File: config.mk
export PLATFORM = ihp-sg13g2
export DESIGN_NAME = product_uart_tx
export DESIGN_NICKNAME = d
export VERILOG_FILES = /design/src/rtl/product_uart_tx_pkg.sv /design/src/rtl/baud_counter.sv /design/src/rtl/product_uart_tx.sv
export SDC_FILE = /design/constraint.sdc
export NUM_CORES = 1
export LEC_CHECK = 0
export ABC_CLOCK_PERIOD_IN_PS = 1900
export BUFFER_PORTS_ARGS = -buffer_cell sg13g2_buf_2
export CORE_MARGIN = 30
export CORE_UTILIZATION = 60
export DETAILED_ROUTE_END_ITERATION = 10
export GPL_ROUTABILITY_DRIVEN = 0
export PLACE_DENSITY = 0.84
export SYNTH_ARGS = -nofsm -noshare
export SYNTH_HDL_FRONTEND = slang
export SYNTH_SLANG_ARGS = --single-unit
File: constraint.sdc
create_clock -name CLK -period 1.9 [get_ports CLK]
set_input_delay 0.095 -clock CLK [delete_from_list [all_inputs] [get_ports CLK]]
set_output_delay 0.095 -clock CLK [all_outputs]
set_load 0.01 [all_outputs]
File: src/rtl/product_uart_tx_pkg.sv
// Shared definitions for the product UART transmitter: FSM encoding and frame constants.
package product_uart_tx_pkg;

    localparam int unsigned DATA_BITS       = 8;
    localparam int unsigned BIT_IDX_W       = $clog2(DATA_BITS);
    localparam logic        UART_IDLE_LEVEL = 1'b1;

    typedef enum logic [2:0] {
        IDLE   = 3'd0,
        START  = 3'd1,
        DATA   = 3'd2,
        PARITY = 3'd3,
        STOP   = 3'd4
    } uart_state_e;

endpackage

File: src/rtl/baud_counter.sv
// Bit-time counter: counts 0..CLKS_PER_BIT-1 and pulses bit_done on the last cycle of each bit.
module baud_counter #(
    parameter int unsigned CLKS_PER_BIT = 4
) (
    input  logic CLK,
    input  logic RST,
    input  logic clear,
    output logic bit_done
);

    localparam int unsigned CNT_W = $clog2(CLKS_PER_BIT);

    logic [CNT_W-1:0] cnt;

    assign bit_done = (cnt == CNT_W'(CLKS_PER_BIT - 1));

    always_ff @(posedge CLK or posedge RST) begin
        if (RST) begin
            cnt <= '0;
        end else if (clear || bit_done) begin
            cnt <= '0;
        end else begin
            cnt <= cnt + CNT_W'(1);
        end
    end

endmodule

File: src/rtl/product_uart_tx.sv
// Captures multiplier products on the rising edge of tx and serialises them as UART frames.
module product_uart_tx
    import product_uart_tx_pkg::*;
#(
    parameter int unsigned CLKS_PER_BIT = 4,
    parameter int unsigned PARITY_EN    = 0
) (
    input  logic                 CLK,
    input  logic                 RST,
    input  logic [DATA_BITS-1:0] product,
    input  logic                 tx,
    output logic                 uart_txd,
    output logic                 busy,
    output logic                 overflow
);

    localparam bit HAS_PARITY = (PARITY_EN != 0);

    uart_state_e          state, state_nxt;
    logic                 tx_d;
    logic [DATA_BITS-1:0] hold_reg, hold_reg_nxt;
    logic                 hold_valid, hold_valid_nxt;
    logic [DATA_BITS-1:0] shifter, shifter_nxt;
    logic [BIT_IDX_W-1:0] bit_idx, bit_idx_nxt;
    logic                 parity_bit, parity_nxt;
    logic                 txd_nxt;
    logic                 overflow_nxt;
    logic                 capture;
    logic                 consume;
    logic                 bit_done;

    assign capture = tx & ~tx_d;
    assign busy    = (state != IDLE) | hold_valid;

    baud_counter #(
        .CLKS_PER_BIT(CLKS_PER_BIT)
    ) u_baud (
        .CLK     (CLK),
        .RST     (RST),
        .clear   (state == IDLE),
        .bit_done(bit_done)
    );

    always_ff @(posedge CLK or posedge RST) begin
        if (RST) begin
            state      <= IDLE;
            tx_d       <= 1'b0;
            hold_reg   <= '0;
            hold_valid <= 1'b0;
            shifter    <= '0;
            bit_idx    <= '0;
            parity_bit <= 1'b0;
            uart_txd   <= UART_IDLE_LEVEL;
            overflow   <= 1'b0;
        end else begin
            state      <= state_nxt;
            tx_d       <= tx;
            hold_reg   <= hold_reg_nxt;
            hold_valid <= hold_valid_nxt;
            shifter    <= shifter_nxt;
            bit_idx    <= bit_idx_nxt;
            parity_bit <= parity_nxt;
            uart_txd   <= txd_nxt;
            overflow   <= overflow_nxt;
        end
    end

    // uart_txd is registered, so each branch drives the level of the state being entered
    always_comb begin
        state_nxt      = state;
        hold_reg_nxt   = hold_reg;
        hold_valid_nxt = hold_valid;
        shifter_nxt    = shifter;
        bit_idx_nxt    = bit_idx;
        parity_nxt     = parity_bit;
        txd_nxt        = uart_txd;
        overflow_nxt   = overflow;
        consume        = 1'b0;

        case (state)
            IDLE: begin
                if (hold_valid) begin
                    consume     = 1'b1;
                    shifter_nxt = hold_reg;
                    parity_nxt  = ^hold_reg;
                    bit_idx_nxt = '0;
                    txd_nxt     = ~UART_IDLE_LEVEL;
                    state_nxt   = START;
                end
            end
            START: begin
                if (bit_done) begin
                    txd_nxt   = shifter[0];
                    state_nxt = DATA;
                end
            end
            DATA: begin
                if (bit_done) begin
                    if (bit_idx == BIT_IDX_W'(DATA_BITS - 1)) begin
                        txd_nxt   = HAS_PARITY ? parity_bit : UART_IDLE_LEVEL;
                        state_nxt = HAS_PARITY ? PARITY : STOP;
                    end else begin
                        shifter_nxt = shifter >> 1;
                        bit_idx_nxt = bit_idx + BIT_IDX_W'(1);
                        txd_nxt     = shifter[1];
                    end
                end
            end
            PARITY: begin
                if (bit_done) begin
                    txd_nxt   = UART_IDLE_LEVEL;
                    state_nxt = STOP;
                end
            end
            STOP: begin
                if (bit_done) begin
                    txd_nxt   = UART_IDLE_LEVEL;
                    state_nxt = IDLE;
                end
            end
            default: begin
                txd_nxt   = UART_IDLE_LEVEL;
                state_nxt = IDLE;
            end
        endcase

        // A capture coinciding with consumption refills the holding register
        if (capture) begin
            if (hold_valid && !consume) begin
                overflow_nxt = 1'b1;
            end else begin
                hold_reg_nxt   = product;
                hold_valid_nxt = 1'b1;
            end
        end else if (consume) begin
            hold_valid_nxt = 1'b0;
        end
    end

endmodule

File: ihp-sg13g2_excerpts/config.mk
# Some lines of ihp-sg13g2/config.mk
# The design's config.mk overrides what is set with ?=.
export DONT_USE_CELLS += \
sg13g2_lgcp_1 \
sg13g2_sighold \
sg13g2_slgcp_1 \
sg13g2_dfrbp_2
export CORE_MARGIN ?= 17.5
export PLACE_DENSITY ?= 0.65
export MIN_ROUTING_LAYER    ?= Metal2
export MAX_ROUTING_LAYER    ?= Metal5
File: ihp-sg13g2_excerpts/tech.lef
# Some lines of ihp-sg13g2/lef/sg13g2_tech.lef
LAYER Metal1
  TYPE ROUTING ;
  DIRECTION HORIZONTAL ;
  PITCH 0.42 ;
  WIDTH 0.16 ;
END Metal1
LAYER Metal2
  TYPE ROUTING ;
  DIRECTION VERTICAL ;
  PITCH 0.48 ;
  WIDTH 0.20 ;
END Metal2
LAYER Metal3
  TYPE ROUTING ;
  DIRECTION HORIZONTAL ;
  PITCH 0.42 ;
  WIDTH 0.20 ;
END Metal3
LAYER Metal4
  TYPE ROUTING ;
  DIRECTION VERTICAL ;
  PITCH 0.48 ;
  WIDTH 0.20 ;
END Metal4
LAYER Metal5
  TYPE ROUTING ;
  DIRECTION HORIZONTAL ;
  PITCH 0.42 ;
  WIDTH 0.20 ;
END Metal5
# Some lines of ihp-sg13g2/lef/sg13g2_stdcell.lef
SITE CoreSite
  CLASS CORE ;
  SIZE 0.48 BY 3.78 ;
END CoreSite
File: ihp-sg13g2_excerpts/setRC.tcl
# Some lines of ihp-sg13g2/setRC.tcl
# kohm/um and pF/um, for estimates until the routed wires are extracted.
set_layer_rc -layer Metal2 -resistance 2.53519E-03 -capacitance 1.69121E-04
set_layer_rc -layer Metal3 -resistance 1.54329E-03 -capacitance 1.82832E-04
set_layer_rc -layer Metal4 -resistance 6.31424E-04 -capacitance 1.66454E-04
set_layer_rc -layer Metal5 -resistance 6.84051E-04 -capacitance 8.57431E-05
set_wire_rc -signal -resistance 2.07259E-03 -capacitance 1.73072E-04
set_wire_rc -clock -resistance 2.48603E-03 -capacitance 1.44812E-04
File: ihp-sg13g2_excerpts/cells.lib
/* Excerpt of the cell library that the flow read, with its values unchanged. Cells: for some kinds
   of gate, the type with the most instances after synthesis (run 1). It also covers part of the
   worst setup path after synthesis (run 1). Some of that path's arcs have their delay table, in
   full. The other tables are samples, cut to their first index points. Other cells, attributes and
   tables are omitted. */
/* ihp-sg13g2/lib/sg13g2_stdcell_typ_1p20V_25C.lib */
library (sg13g2_stdcell_typ_1p20V_25C) {
  delay_model : table_lookup;
  capacitive_load_unit (1,pf);
  leakage_power_unit : "1pW";
  time_unit : "1ns";
  voltage_unit : "1V";
  nom_temperature : 25;
  nom_voltage : 1.2;
  operating_conditions (sg13g2_stdcell_typ_1p20V_25C) {
    process : 1;
    temperature : 25;
    voltage : 1.2;
  }
  power_lut_template (POWER_7x7ds1) {
    variable_1 : input_transition_time;
    variable_2 : total_output_net_capacitance;
  }
  lu_table_template (TIMING_DELAY_7x7ds1) {
    variable_1 : input_net_transition;
    variable_2 : total_output_net_capacitance;
  }
  power_lut_template (passive_POWER_7x1ds1) {
    variable_1 : input_transition_time;
  }
  cell (sg13g2_buf_16) {
    area : 45.36;
    pin (X) {
      direction : "output";
      function : "A";
      timing () {
        related_pin : "A";
        timing_sense : positive_unate;
        timing_type : combinational;
        cell_fall (TIMING_DELAY_7x7ds1) {
          index_1 ("0.0186, 0.0966, 0.174, 0.3294, 0.6408, 1.263, 2.5074");
          index_2 ("0.001, 0.3744, 0.624, 1.0368, 1.728, 2.88, 4.8");
          values ( \
            "0.0631229, 0.12956, 0.165312, 0.223308, 0.320019, 0.480939, 0.749005", \
            "0.100157, 0.167888, 0.203552, 0.261638, 0.358405, 0.519348, 0.78702", \
            "0.124746, 0.194519, 0.230303, 0.288416, 0.385101, 0.546034, 0.813954", \
            "0.160312, 0.234926, 0.270804, 0.328902, 0.425571, 0.586231, 0.854067", \
            "0.208986, 0.292811, 0.329244, 0.386726, 0.482565, 0.643289, 0.910704", \
            "0.26891, 0.367907, 0.406347, 0.464199, 0.560185, 0.719694, 0.985989", \
            "0.346639, 0.465055, 0.50836, 0.569306, 0.66554, 0.826143, 1.0922" \
          );
        }
      }
    }
    pin (A) {
      direction : "input";
      capacitance : 0.0170499;
      rise_capacitance : 0.0173358;
      fall_capacitance : 0.016764;
    }
  }
  cell (sg13g2_dfrbpq_1) {
    area : 48.9888;
    cell_leakage_power : 510.516;
    pin (Q) {
      direction : "output";
      function : "IQ";
    }
    pin (CLK) {
      direction : "input";
      capacitance : 0.00276968;
      rise_capacitance : 0.00296935;
      fall_capacitance : 0.00253673;
      internal_power () {
        rise_power (passive_POWER_7x1ds1) {
          index_1 ("0.0186, 0.0966, 0.174");
          values ( \
            "0.0110468, 0.0106605, 0.0106869" \
          );
        }
      }
    }
    pin (D) {
      direction : "input";
      capacitance : 0.00141962;
      rise_capacitance : 0.00140953;
      fall_capacitance : 0.00142972;
    }
    pin (RESET_B) {
      direction : "input";
      capacitance : 0.00508666;
      rise_capacitance : 0.00509659;
      fall_capacitance : 0.00507838;
    }
    ff (IQ,IQN) {
      clear : "RESET_B'";
      clocked_on : "CLK";
      next_state : "D";
    }
  }
  cell (sg13g2_inv_2) {
    area : 7.2576;
    pin (Y) {
      direction : "output";
      function : "!(A)";
      timing () {
        related_pin : "A";
        timing_sense : negative_unate;
        timing_type : combinational;
        cell_fall (TIMING_DELAY_7x7ds1) {
          index_1 ("0.0186, 0.0966, 0.174, 0.3294, 0.6408, 1.263, 2.5074");
          index_2 ("0.001, 0.0468, 0.078, 0.1296, 0.216, 0.36, 0.6");
          values ( \
            "0.0173028, 0.0716669, 0.106156, 0.163123, 0.258475, 0.417396, 0.68226", \
            "0.0342181, 0.117249, 0.15504, 0.213225, 0.308645, 0.46743, 0.732307", \
            "0.0429622, 0.15119, 0.195612, 0.259395, 0.357625, 0.516723, 0.781222", \
            "0.0539328, 0.201876, 0.259013, 0.336465, 0.4471, 0.613105, 0.878538", \
            "0.0687964, 0.27678, 0.354385, 0.456963, 0.594909, 0.787725, 1.07158", \
            "0.0883517, 0.380479, 0.491683, 0.632519, 0.819937, 1.06572, 1.40555", \
            "0.113438, 0.515765, 0.676644, 0.88139, 1.14059, 1.48104, 1.92428" \
          );
        }
      }
    }
    pin (A) {
      direction : "input";
      capacitance : 0.00567488;
      rise_capacitance : 0.0057764;
      fall_capacitance : 0.00557335;
    }
  }
  cell (sg13g2_mux2_1) {
    area : 18.144;
    cell_leakage_power : 246.339;
    pin (X) {
      direction : "output";
      function : "(!S*A0)+(S*A1)";
      internal_power () {
        related_pin : "S";
        rise_power (POWER_7x7ds1) {
          index_1 ("0.0186, 0.0966");
          index_2 ("0.001, 0.0234, 0.039");
          values ( \
            "0.00907677, 0.00945737, 0.00948487", \
            "0.00898543, 0.00934673, 0.00940513" \
          );
        }
      }
    }
    pin (A0) {
      direction : "input";
      capacitance : 0.00278055;
      rise_capacitance : 0.00282301;
      fall_capacitance : 0.00273808;
    }
    pin (A1) {
      direction : "input";
      capacitance : 0.00288461;
      rise_capacitance : 0.0029269;
      fall_capacitance : 0.00284232;
    }
    pin (S) {
      direction : "input";
      capacitance : 0.00505031;
      rise_capacitance : 0.00509659;
      fall_capacitance : 0.00500403;
    }
  }
  cell (sg13g2_nor2_1) {
    area : 7.2576;
    cell_leakage_power : 82.9235;
    pin (Y) {
      direction : "output";
      function : "!(A+B)";
    }
    pin (A) {
      direction : "input";
      capacitance : 0.00304068;
      rise_capacitance : 0.00301218;
      fall_capacitance : 0.00306918;
    }
    pin (B) {
      direction : "input";
      capacitance : 0.00291906;
      rise_capacitance : 0.00299277;
      fall_capacitance : 0.00284534;
    }
  }
  cell (sg13g2_nor3_2) {
    area : 16.3296;
    pin (Y) {
      direction : "output";
      function : "!(A+B+C)";
      timing () {
        related_pin : "C";
        timing_sense : negative_unate;
        timing_type : combinational;
        cell_rise (TIMING_DELAY_7x7ds1) {
          index_1 ("0.0186, 0.0966, 0.174, 0.3294, 0.6408, 1.263, 2.5074");
          index_2 ("0.001, 0.0468, 0.078, 0.1296, 0.216, 0.36, 0.6");
          values ( \
            "0.0462979, 0.253526, 0.390759, 0.617562, 0.997037, 1.62928, 2.68308", \
            "0.0695274, 0.282839, 0.420789, 0.648393, 1.02916, 1.66096, 2.71514", \
            "0.0837911, 0.313448, 0.451341, 0.678827, 1.05892, 1.69223, 2.74592", \
            "0.103388, 0.372808, 0.514885, 0.74282, 1.1224, 1.75539, 2.80949", \
            "0.131708, 0.469908, 0.631673, 0.872589, 1.25616, 1.88833, 2.94145", \
            "0.171893, 0.606864, 0.806901, 1.08925, 1.50625, 2.1514, 3.20189", \
            "0.229713, 0.794729, 1.05377, 1.40776, 1.91268, 2.63493, 3.73142" \
          );
        }
      }
    }
    pin (A) {
      direction : "input";
      capacitance : 0.00575969;
      rise_capacitance : 0.00569391;
      fall_capacitance : 0.00582547;
    }
    pin (B) {
      direction : "input";
      capacitance : 0.0057518;
      rise_capacitance : 0.00575015;
      fall_capacitance : 0.00575344;
    }
    pin (C) {
      direction : "input";
      capacitance : 0.00557185;
      rise_capacitance : 0.00574315;
      fall_capacitance : 0.00540054;
    }
  }
}
# Yosys cells after proc, flatten, opt, wreduce, memory -nomap -nowiden
# Index checks and enable logic that the tools add are counted.
# word_totals
reg_bits	28
inputBits	11
output_inout_bits	3
# op_classes
add_sub_neg	2
eq_ne	15
n_mux	27
bitwise	4
n_reduce_logical	14
# ops
op	count
2-to-1 mux 3 bit	9
2-to-1 mux 8 bit	3
case mux 8 bit (2 select lines)	1
case mux 3 bit (5 select lines)	1
2-to-1 mux 1 bit	10
!= test 2 x 1 -> 1 bit (second input constant)	5
!= test 2 bit (second input constant)	4
AND reduction 4 bit	2
equality test 3 x 2 -> 1 bit (second input constant)	2
equality test 3 bit (second input constant)	2
case mux 3 bit (2 select lines)	1
AND reduction 2 bit	3
AND reduction 6 bit	1
case mux 1 bit (4 select lines)	1
nonzero test 2 bit	2
adder 3 x 1 -> 3 bit (second input constant)	1
equality test 3 x 1 -> 1 bit (second input constant)	1
zero test 3 bit	1
nonzero test 3 bit	1
adder 2 x 1 -> 2 bit (second input constant)	1
equality test 2 bit (second input constant)	1
2-to-1 mux 2 bit	1
NOT 1 bit	2
OR reduction 2 bit	1
other kinds (5)	5

# Logic depth before layout (Yosys ltp)
# Gate-level depths: netlist (run 1).
# logic_depth
ltp_word	6
mapped_depth	6
depth_no_buf	4

# Cells and area by module
# Synthesis (run 1) repeated with hierarchy kept, for this count alone.
# hier_totals
hier_cells	111
hier_area_um2	2333.3
# by_module_without_submodules
mod	n_inst	cells_per_inst	area_each_um2
product_uart_tx	1	104	2191.8
baud_counter	1	7	141.5

# Least setup slack after synthesis (run 1)
# Ideal clock, no wire load.
# synth_path
path_type	reg-to-reg
startpoint	register state[2]
endpoint	register hold_reg[0]
arrival_ns	0.859
required_time_ns	1.778
slack_ns	0.920
stages_incl_launch_ff	6
period_less_slack_ns	0.980
path_cell_list	dfrbpq_1 -> buf_16 -> nor3_2 -> inv_2 -> a21oi_2 -> mux2_1
# synth_between
elab_chain_cells	6
# synth_rtl
item	line_no	source
start, declared	product_uart_tx.sv:19	uart_state_e state, state_nxt;
start signal, assigned	product_uart_tx.sv:56	state <= state_nxt;
zero test 3 bit	product_uart_tx.sv:80	case (state)
2-to-1 mux 1 bit	product_uart_tx.sv:80	
zero test 1 bit	product_uart_tx.sv:129	if (hold_valid && !consume) begin
logical AND 1 bit	product_uart_tx.sv:129	
NOT 1 bit (no source line)	n/a	
AND reduction 2 bit (no source line)	n/a	
end signal, assigned	product_uart_tx.sv:58	hold_reg <= hold_reg_nxt;
end, declared	product_uart_tx.sv:21	logic [DATA_BITS-1:0] hold_reg, hold_reg_nxt;
# Every way passes these cells.
# A chain may end at the register's enable or synchronous reset.

# Worst setup path after layout (run 1)
# layout_path
startpoint	register state[1]
endpoint	register shifter[0]
# layout_between
elab_chain_cells	3
word_cells_on_any_way	8
cone_classes	eq/ne (4); mux (1); reduce/logical (3)
# layout_rtl
item	line_no	source
equality test 3 x 2 -> 1 bit / zero test 3 bit (equally long branches)	product_uart_tx.sv:80	
!= test 2 bit (no source line), or another cell as far along	n/a	
AND reduction 4 bit (no source line)	n/a	
end signal, assigned	product_uart_tx.sv:60	shifter <= shifter_nxt;
end, declared	product_uart_tx.sv:23	logic [DATA_BITS-1:0] shifter, shifter_nxt;
# Several ways; a longest one is shown, not always the timed one.

# The excerpt's cells in the synthesized netlist (run 1)
# synth_cells_by_type
cell_type	count	total_area_um2
dfrbpq_1	28	1371.7
mux2_1	26	471.7
nor2_1	9	65.3
buf_16	1	45.4
nor3_2	1	16.3
inv_2	1	7.3
types not in the excerpt (20)	42	402.8
all cells	108	2380.5

# Slew, load and delay along the worst setup path after synthesis (run 1)
# Ideal clock, no wire load.
# synth_launch
path_type	reg-to-reg
launch_clock_arrival_ns	0.0000
# synth_path_arcs
cell_type	arc	edge_in_out	in_slew_ns	load_pF	cell_delay_ns
dfrbpq_1	CLK -> Q	rise -> fall	0.0000	0.0168	0.1839
buf_16	A -> X	fall -> fall	0.0597	0.0332	0.0884
nor3_2	C -> Y	fall -> rise	0.0236	0.0246	0.1546
inv_2	A -> Y	rise -> fall	0.1885	0.0060	0.0562
a21oi_2	A2 -> Y	fall -> rise	0.0413	0.0408	0.1774
mux2_1	S -> X	rise -> fall	0.1932	0.0014	0.1983
# synth_capture
arrival_ns	0.8588
required_time_ns	1.7784
slack_ns	0.9196

==> results.sh, run 1 <==
export IMPL_status="finished, final reports clean"
export IMPL_ys_top_cells_by_area="dfrbpq_1 (58%), mux2_1 (20%), nor2_1 (2.7%), o21ai_1 (2.3%), buf_16 (1.9%)"
export IMPL_p_sw_share_pct=14.5
export IMPL_setup_tns_ns=0
export IMPL_vdd_drop_max_uv=2660
export IMPL_insertedDiodeCount=0
export IMPL_r2r_slack_ns=0.59
export IMPL_die_area_um2=15100
export IMPL_fp_dieH_um=123
export IMPL_maxSlewViolCount=0
export IMPL_grt_ovfl_total=0
export IMPL_clkSlewWorstSetupHoldPaths_ns=0.08
export IMPL_path_class="reg2reg"
export IMPL_ys_seq_area_share_pct=57.6
export IMPL_slew_headroom_pct=89.5
export IMPL_grt_total_usage_pct=3.17
export IMPL_pwr_share_clk_pct=14.4
export IMPL_setup_viol=0
export IMPL_hold_slack_ns=0.0680
export IMPL_fmax_mhz=763
export IMPL_power_leakage_nw=92.7
export IMPL_cp_slowest_cell="dfrbpq_1"
export IMPL_cts_sinks=28
export IMPL_cts_tree="built"
export IMPL_p_comb_share_pct=7.6
export IMPL_cts_buffer_depth=2
export IMPL_skew_ns=0.0109
export IMPL_grt_pass1_wl_mm=5.39
export IMPL_dr_wl_metal3_mm=1.58
export IMPL_syn_nets=119
export IMPL_pin_count=14
export IMPL_endpoint_kind="flip-flop"
export IMPL_drtAntennaViolNets=0
export IMPL_dr_pass1_iters=4
export IMPL_synth_top_area_share_pct=57.6
export IMPL_max_stage_delay_ns=0.24
export IMPL_nFillCells=177
export IMPL_htreeDepth=2
export IMPL_top_layer="Metal4"
export IMPL_numCtsBuffers=5
export IMPL_yosysTopAreaCell="dfrbpq_1"
export IMPL_antenna_found_initial=0
export IMPL_syn_area_um2=2380
export IMPL_startpoint_type="flip-flop"
export IMPL_remaining_drc_errors=0
export IMPL_finalWirelength_mm=3.37
export IMPL_postCtsSetupRepairBufs=0
export IMPL_dpl_hpwl_mm=2.53
export IMPL_total_power_mw=1.14
export IMPL_crit_arrival_ns=1.40
export IMPL_synth_area_per_cell_um2=22.0
export IMPL_p_int_mw=0.977
export IMPL_dr_wl_metal4_um=53
export IMPL_crit_top_cell="buf_1"
export IMPL_synthCells=108
export IMPL_core_area_um2=3770
export IMPL_min_period_over_period_pct=69.0
export IMPL_ys_types=26
export IMPL_syn_to_final_growth_pct=6.40
export IMPL_ctsResizeCount=0
export IMPL_final_nets=143
export IMPL_hold_class="in2reg"
export IMPL_drt_metal2_wl_mm=1.74
export IMPL_nWellTaps=0
export IMPL_via_per_inst=6.57
export IMPL_grt_max_degree=9
export IMPL_rows=16
export IMPL_cts_root_buf="buf_2"
export IMPL_p_seq_share_pct=78.1
export IMPL_dr_total_vias=854
export IMPL_wl_per_cell_um=25.9
export IMPL_path_max_fanout=7
export IMPL_yosysWarnings=1
export IMPL_die_w_um=123
export IMPL_first_iter_violations=73
export IMPL_portBuffers=13
export IMPL_yosysMostFrequentCell="dfrbpq_1"
export IMPL_clk_latency_ns=0.21
export IMPL_synth_common_cells="dfrbpq_1 (28), mux2_1 (26), nor2_1 (9)"
export IMPL_grt_pass1_vias=877
export IMPL_ys_ff_latch=28
export IMPL_drv_fanout=0
export IMPL_synth_flop_cell="dfrbpq_1"
export IMPL_cp_data_required_time_ns=1.99
export IMPL_p_per_area_nw_per_um2=451
export IMPL_drive_above_1_share_pct=17.7
export IMPL_cap_violations=0
export IMPL_worstPathCellList="buf_1, nor2b_1, a21o_1, nand3_1, buf_1, mux2_1"
export IMPL_finalCriticalPeriod_ns=1.31
export IMPL_hold_viol=0
export IMPL_hold_buffers=1
export IMPL_start_util_pct=63.1
export IMPL_tightest_slew_ns=0.263
export IMPL_p_switching_mw=0.166
export IMPL_rsz0062_at_grt="false"
==> power by group through the flow <==
| stage | Clock [mW] | Combinational (mW) | Sequential (mW) |
|---|---|---|---|
| after global routing | 0.190 | 0.0944 | 0.897 |
| after CTS | 0.169 | 0.0880 | 0.893 |
| after global placement | 0 | 0.0831 | 0.905 |
| final | 0.164 | 0.0866 | 0.892 |
| after detailed placement | 0 | 0.0851 | 0.908 |
| after floorplan | 0 | 0.0658 | 0.897 |
==> worst paths after layout <==
path | depth (start not counted) | to | startpoint
setup reg to reg | 6 | shifter[0]$_DFFE_PP0P_ | state[1]$_DFFE_PP0P_
max in group asynchronous | 3 | shifter[4]$_DFFE_PP0P_ | RST
min in group asynchronous | 2 | bit_idx[0]$_DFFE_PP0P_ | RST
hold reg to reg | 2 | bit_idx[2]$_DFFE_PP0P_ | bit_idx[2]$_DFFE_PP0P_
setup / recovery | 6 | shifter[0]$_DFFE_PP0P_ | state[1]$_DFFE_PP0P_
hold / removal | 2 | hold_reg[0]$_DFFE_PP0P_ | product[0]
==> critical path: cells and delay by family, from the launching register on <==
family	cells	cell delay, ns
AOI/OAI and AO/OA	1	0.11
and+or+nand+nor	2	0.34
buffers and inverters	2	0.34
DFF	1	0.24
muxes	1	0.16
==> cell type report <==
cell class	instances	area [µm²]	share of cell area, %
Multi-Input combinational cell	71	902	35.6
Timing Repair Buffer	21	185	7.31
Inverter	5	29.0	1.15
Clock buffer	5	45.4	1.79
Sequential cell	28	1370	54.2
==> cells in the final DEF (no fill, tap or decap) <==
cell           synthesis  routed
dlygate4sd3_1          0       1
inv_2                  1       1
nor3_2                 1       1
nor2_2                 1       1
or2_1                  1       1
nand2b_1               2       2
inv_1                  4       4
o21ai_1                6       6
a21oi_2                1       1
nor2b_1                2       2
nand2_1                3       3
nand3_1                3       3
nand4_1                3       3
dfrbpq_1              28      28
and2_1                 2       2
xnor2_1                1       1
a21oi_1                3       3
a22oi_1                1       1
buf_2                  2      18
nand2b_2               1       1
and3_1                 1       1
a21o_1                 2       2
nor2_1                 9       9
nor3_1                 2       2
buf_1                  0       7
mux2_1                26      26
==> routing by layer <==
metal | up-vias | GRT usage [%]
Metal2 | 399 | 7.56
Metal5 | - | 0
Metal4 | 0 | 0
Metal1 | 441 | -
Metal3 | 14 | 5.36
==> cell families (layout without fill, tap and decap cells) <==
| family | Yosys count | count (layout) | synth area share, % |
|---|---|---|---|
| multiplexers | 26 | 26 | 19.8 |
| AND/OR/NAND/NOR | 31 | 31 | 11.9 |
| buffers and inverters | 9 | 31 | 4.50 |
| flip-flops | 28 | 28 | 57.6 |
| AO/OA/AOI/OAI | 13 | 13 | 5.56 |
| XOR/XNOR | 1 | 1 | 0.610 |
==> metrics by stage <==
| step | setup WS (ns) | instance area [µm²] | std cells | utilization, % |
|---|---|---|---|---|
| finish | 0.589 | 2530 | 130 | 67.1 |
| global route | 0.496 | 2530 | 130 | 67.1 |
| CTS | 0.587 | 2530 | 130 | 67.1 |
| detailed placement | 0.628 | 2470 | 124 | 65.5 |
| global placement | 0.668 | 2470 | 124 | 65.5 |
| floorplan | 0.920 | 2380 | 108 | - |
No activity file was read; power rests on OpenSTA's default activity.
==> inputs of run 2 (changes only) <==
--- a/config.mk
+++ b/config.mk
@@ -5,13 +5,13 @@
 export SDC_FILE = /design/constraint.sdc
 export NUM_CORES = 1
 export LEC_CHECK = 0
-export ABC_CLOCK_PERIOD_IN_PS = 1900
+export ABC_CLOCK_PERIOD_IN_PS = 1200
 export BUFFER_PORTS_ARGS = -buffer_cell sg13g2_buf_2
 export CORE_MARGIN = 30
-export CORE_UTILIZATION = 60
+export CORE_UTILIZATION = 51
 export DETAILED_ROUTE_END_ITERATION = 10
 export GPL_ROUTABILITY_DRIVEN = 0
-export PLACE_DENSITY = 0.84
+export PLACE_DENSITY = 0.76
 export SYNTH_ARGS = -nofsm -noshare
 export SYNTH_HDL_FRONTEND = slang
 export SYNTH_SLANG_ARGS = --single-unit
==> constraint.sdc (replaced) <==
create_clock -name CLK -period 1.2 [get_ports CLK]
set_input_delay 0.06 -clock CLK [delete_from_list [all_inputs] [get_ports CLK]]
set_output_delay 0.06 -clock CLK [all_outputs]
set_load 0.01 [all_outputs]
==> results.sh, run 2 (synthesis results as in run 1) <==
export IMPL_antenna_found_initial=0
export IMPL_setup_viol=0
export IMPL_status="finished, final reports clean"
export IMPL_fp_dieH_um=128
export IMPL_cp_data_required_time_ns=1.30
export IMPL_cts_tree="built"
export IMPL_total_power_mw=1.82
export IMPL_min_period_over_period_pct=89.2
export IMPL_path_max_fanout=6
export IMPL_core_area_um2=4600
export IMPL_syn_to_final_growth_pct=9.30
export IMPL_hold_viol=0
export IMPL_r2r_slack_ns=0.13
export IMPL_cap_violations=0
export IMPL_drv_fanout=0
export IMPL_fmax_mhz=935
export IMPL_setup_tns_ns=0
export IMPL_hold_slack_ns=0.0332
export IMPL_top_layer="Metal4"
export IMPL_mostFrequentLayoutCell="dfrbpq_1"
export IMPL_endpoint_kind="flip-flop"
export IMPL_htreeDepth=2
export IMPL_path_class="reg2reg"
export IMPL_drive_above_1_share_pct=16.8
export IMPL_drtAntennaViolNets=0
export IMPL_final_nets=150
export IMPL_ctsResizeCount=0
export IMPL_first_iter_violations=29
export IMPL_pin_count=14
export IMPL_grt_pass1_vias=898
export IMPL_pre_cts_slack_ns=0.159
export IMPL_nWellTaps=0
export IMPL_grt_max_degree=9
export IMPL_wl_per_cell_um=25.8
export IMPL_skew_ns=0.00527
export IMPL_min_path_cells=2
export IMPL_drt_metal2_wl_mm=2.08
export IMPL_finalCriticalPeriod_ns=1.07
export IMPL_dr_wl_metal3_mm=1.42
export IMPL_portBuffers=13
export IMPL_remaining_drc_errors=0
export IMPL_maxSlewViolCount=0
export IMPL_crit_arrival_ns=1.17
export IMPL_most_common_layout_cells="dfrbpq_1 (28), mux2_1 (26), buf_2 (18)"
export IMPL_stdcell_count=137
export IMPL_grt_ovfl_total=0
export IMPL_slew_headroom_pct=90.0
export IMPL_cts_buffer_depth=2
export IMPL_power_leakage_nw=137
export IMPL_rr_endpoint="shifter[5]$_DFFE_PP0P_"
export IMPL_via_per_inst=6.22
export IMPL_fin_ws_ns=0.130
export IMPL_r2r_start="u_baud.cnt[0]$_DFF_PP0_"
export IMPL_hold_class="in2reg"
export IMPL_clk_latency_ns=0.22
export IMPL_dr_total_vias=852
export IMPL_clkSlewWorstSetupHoldPaths_ns=0.08
export IMPL_nFillCells=252
export IMPL_rr_worst_depth=5
export IMPL_vdd_drop_max_uv=3450
export IMPL_p_per_area_nw_per_um2=700
export IMPL_hp_start="product[0]"
export IMPL_fin_util_pct=56.5
export IMPL_insertedDiodeCount=0
export IMPL_tightest_slew_ns=0.251
export IMPL_dr_pass1_iters=4
export IMPL_cts_sinks=28
export IMPL_hold_path_end="hold_reg[0]$_DFFE_PP0P_"
export IMPL_finalWirelength_mm=3.54
export IMPL_placed_area_um2=2510
export IMPL_die_w_um=128
export IMPL_die_area_um2=16500
export IMPL_grt_pass1_wl_mm=5.75
export IMPL_dpl_hpwl_mm=2.64
export IMPL_numCtsBuffers=5
export IMPL_design_area_um2=2600
export IMPL_dr_wl_metal4_um=43
export IMPL_startpoint_type="flip-flop"
export IMPL_start_util_pct=51.7
export IMPL_dp_cells=129
export IMPL_rows=18
export IMPL_cts_root_buf="buf_2"
export IMPL_grt_total_usage_pct=3.27
export IMPL_rsz0062_at_grt="false"
[run 2: cell count changes in the layout (fill, tap and decap cells not counted)]
cell | previous run | this run
buf_1 | 7 | 12
dlygate4sd3_1 | 1 | 3
[run 2: worst max path at each step]
stage | startpoint | to | slack [ns] | cells past startpoint
5_1_grt | u_baud.cnt[0]$_DFF_PP0_ | shifter[5]$_DFFE_PP0P_ | 0.01 | 5
2_1_floorplan | state[2]$_DFFE_PP0P_ | hold_reg[0]$_DFFE_PP0P_ | 0.22 | 5
6_report | u_baud.cnt[0]$_DFF_PP0_ | shifter[5]$_DFFE_PP0P_ | 0.13 | 5
4_1_cts | u_baud.cnt[0]$_DFF_PP0_ | shifter[5]$_DFFE_PP0P_ | 0.12 | 5
3_5_place_dp | u_baud.cnt[0]$_DFF_PP0_ | shifter[5]$_DFFE_PP0P_ | 0.16 | 5
3_3_place_gp | u_baud.cnt[0]$_DFF_PP0_ | shifter[4]$_DFFE_PP0P_ | 0.21 | 5
[run 2: layer usage]
metal	vias up	GRT usage, %
Metal5	-	0
Metal3	11	4.56
Metal4	0	0
Metal1	459	-
Metal2	382	9.06
[run 2: what timing repair did]
| item | in CTS | in global routing |
|---|---|---|
| setup buffers | 0 | 0 |
| hold buffers | 1 | 2 |
| endpoints found under the hold margin | 1 | 2 |
[run 2: final cells by class]
class                      instances  area, µm²  share of cell area (%)
multi-input combinational         71        902                    34.7
sequential                        28       1370                    52.7
inverter                           5       29.0                    1.12
clock buffer                       5       45.4                    1.74
timing repair buffer              28        254                    9.76
[run 2: report_power, final]
part / switching (mW) / total [mW] / internal, mW
clock: 0.182 / 0.266 / 0.0839
combinational: 0.0478 / 0.144 / 0.0965
sequential: 0.0405 / 1.41 / 1.37
total: 0.271 / 1.82 / 1.55
[run 2: critical path, stage by stage, from the launching register on]
cell,delay (ns)
dfrbpq_1,0.24
and2_1,0.15
a21o_1,0.13
nand3_1,0.10
buf_1,0.17
mux2_1,0.17
==> inputs of run 3 (changes only) <==
--- a/config.mk
+++ b/config.mk
@@ -5,13 +5,13 @@
 export SDC_FILE = /design/constraint.sdc
 export NUM_CORES = 1
 export LEC_CHECK = 0
+export ABC_AREA = 1
 export ABC_CLOCK_PERIOD_IN_PS = 1200
-export BUFFER_PORTS_ARGS = -buffer_cell sg13g2_buf_2
-export CORE_MARGIN = 30
-export CORE_UTILIZATION = 51
+export CORE_UTILIZATION = 55
 export DETAILED_ROUTE_END_ITERATION = 10
+export DONT_BUFFER_PORTS = 1
 export GPL_ROUTABILITY_DRIVEN = 0
-export PLACE_DENSITY = 0.76
+export PLACE_DENSITY = 0.77
 export SYNTH_ARGS = -nofsm -noshare
 export SYNTH_HDL_FRONTEND = slang
 export SYNTH_SLANG_ARGS = --single-unit
==> results.sh, run 3 <==
export IMPL_rr_worst_depth=8
export IMPL_synthCells=162
export IMPL_clkSlewWorstSetupHoldPaths_ns=0.08
export IMPL_cts_buffer_depth=2
export IMPL_fin_util_pct=63.8
export IMPL_syn_to_final_growth_pct=9.37
export IMPL_synth_flop_cell="dfrbpq_1"
export IMPL_pre_cts_slack_ns=0.0555
export IMPL_dpl_hpwl_mm=2.94
export IMPL_finalWirelength_mm=3.89
export IMPL_nWellTaps=0
export IMPL_grt_pass1_wl_mm=6.52
export IMPL_yosysMostFrequentCell="nand2_1"
export IMPL_die_w_um=103
export IMPL_status="finished, final reports clean"
export IMPL_ys_seq_area_share_pct=54.5
export IMPL_slew_headroom_pct=90.8
export IMPL_pin_count=14
export IMPL_cts_tree="built"
export IMPL_cap_violations=0
export IMPL_synth_common_cells="nand2_1 (34), dfrbpq_1 (28), nor2_1 (18)"
export IMPL_drtAntennaViolNets=0
export IMPL_cp_data_required_time_ns=1.29
export IMPL_hold_viol=0
export IMPL_maxSlewViolCount=0
export IMPL_fp_dieH_um=103
export IMPL_skew_ns=0.00957
export IMPL_hold_class="in2async"
export IMPL_ys_top_cells_by_area="dfrbpq_1 (54%), nand2_1 (9.8%), nand3_1 (5.8%), nand2_2 (5.2%), nor2_1 (5.2%)"
export IMPL_grt_max_degree=9
export IMPL_clk_latency_ns=0.21
export IMPL_path_max_fanout=8
export IMPL_setup_tns_ns=0
export IMPL_numCtsBuffers=5
export IMPL_min_period_over_period_pct=93.5
export IMPL_mostFrequentLayoutCell="nand2_1"
export IMPL_remaining_drc_errors=0
export IMPL_fmax_mhz=891
export IMPL_vdd_drop_max_uv=15200
export IMPL_grt_pass1_vias=1095
export IMPL_startpoint_type="flip-flop"
export IMPL_core_area_um2=4320
export IMPL_setup_viol=0
export IMPL_syn_nets=173
export IMPL_fin_ws_ns=0.0782
export IMPL_endpoint_kind="flip-flop"
export IMPL_htreeDepth=2
export IMPL_dr_total_vias=1084
export IMPL_total_power_mw=3.28
export IMPL_rsz0062_at_grt="true"
export IMPL_cts_sinks=28
export IMPL_drive_above_1_share_pct=15.1
export IMPL_grt_ovfl_total=0
export IMPL_portBuffers=0
export IMPL_finalCriticalPeriod_ns=1.12
export IMPL_rows=17
export IMPL_final_nets=199
export IMPL_dr_pass1_iters=4
export IMPL_drv_fanout=0
export IMPL_insertedDiodeCount=0
export IMPL_crit_arrival_ns=1.21
export IMPL_wl_per_cell_um=20.9
export IMPL_cts_root_buf="buf_2"
export IMPL_ys_types=18
export IMPL_synth_area_per_cell_um2=15.5
export IMPL_yosysTopAreaCell="dfrbpq_1"
export IMPL_power_leakage_nw=114
export IMPL_synth_top_area_share_pct=54.5
export IMPL_grt_total_usage_pct=5.67
export IMPL_start_util_pct=58.3
export IMPL_p_per_area_nw_per_um2=1190
export IMPL_ys_ff_latch=28
export IMPL_hold_slack_ns=0.0592
export IMPL_first_iter_violations=86
export IMPL_most_common_layout_cells="nand2_1 (33), dfrbpq_1 (27), nor2_1 (18)"
export IMPL_yosysWarnings=1
export IMPL_antenna_found_initial=0
export IMPL_path_class="reg2reg"
export IMPL_syn_area_um2=2520
export IMPL_die_area_um2=10500
export IMPL_via_per_inst=5.83
export IMPL_tightest_slew_ns=0.231
==> run 3: changes by cell type after synthesis, sizes merged, moves of 3 or more <==
cell   delta
a21oi     +5
inv      +13
mux2     -24
nand2    +43
nand3    +13
nand4     -3
nor2      +9
o21ai     +4
==> run 3: routing by layer <==
metal   vias to the layer above  routed length (µm)  track usage [%]
Metal5                        -                  27                0
Metal2                      477                2140             15.2
Metal3                       20                1570             8.02
Metal4                        3                 157            0.510
Metal1                      584                   -                -
==> run 3: final timing paths <==
kind                                         start                      end  slack, ns
max                           state[1]$_DFFE_PP0P_   shifter[6]$_DFFE_PP0P_       0.08
min                                            RST  u_baud.cnt[1]$_DFF_PP0_       0.06
min reg2reg                u_baud.cnt[0]$_DFF_PP0_  u_baud.cnt[0]$_DFF_PP0_       0.28
max reg2reg                   state[1]$_DFFE_PP0P_   shifter[6]$_DFFE_PP0P_       0.08
max in group asynchronous                      RST   shifter[3]$_DFFE_PP0P_       0.84
min in group CLK                                tx     overflow$_DFFE_PP0P_       0.06
==> run 3: cell families (layout without fill, tap and decap cells) <==
group	after synthesis	after routing	synth area share (%)
DFF	28	28	54.5
buffers and inverters	24	48	7.71
AOI/OAI and AO/OA	19	19	6.84
muxes	2	2	1.44
and+or+nand+nor	89	89	29.5
==> run 3: cell type report <==
cell class	count	area, µm²
Fill cell	217	1560
Sequential cell	28	1370
Multi-Input combinational cell	110	956
Timing Repair Buffer	25	279
Inverter	18	99.8
Clock buffer	5	45.4
==> run 3: power breakdown <==
| group | switching [mW] | internal, mW |
|---|---|---|
| logic | 0.669 | 0.418 |
| registers | 0.150 | 1.77 |
| clock network | 0.184 | 0.0843 |
| total | 1.00 | 2.28 |
==> run 3: critical path: stages, from the launching register on <==
cell	delay (ns)
dfrbpq_1	0.24
inv_2	0.08
nor3_2	0.16
buf_4	0.16
buf_1	0.09
nand2_1	0.05
o21ai_1	0.05
nand3_1	0.11
nand2_1	0.06
==> run 3: repair_timing <==
item,CTS,global route
hold endpoints to repair,9,0
resized for setup,0,9
endpoints found under the setup margin,0,19
setup buffers,0,1
hold buffers,9,0
==> run 3: metrics by stage <==
step	area, µm²	instances
floorplan	2520	162
global placement	2530	171
global route	2750	186
finish	2750	186
detailed placement	2530	171
CTS	2730	185
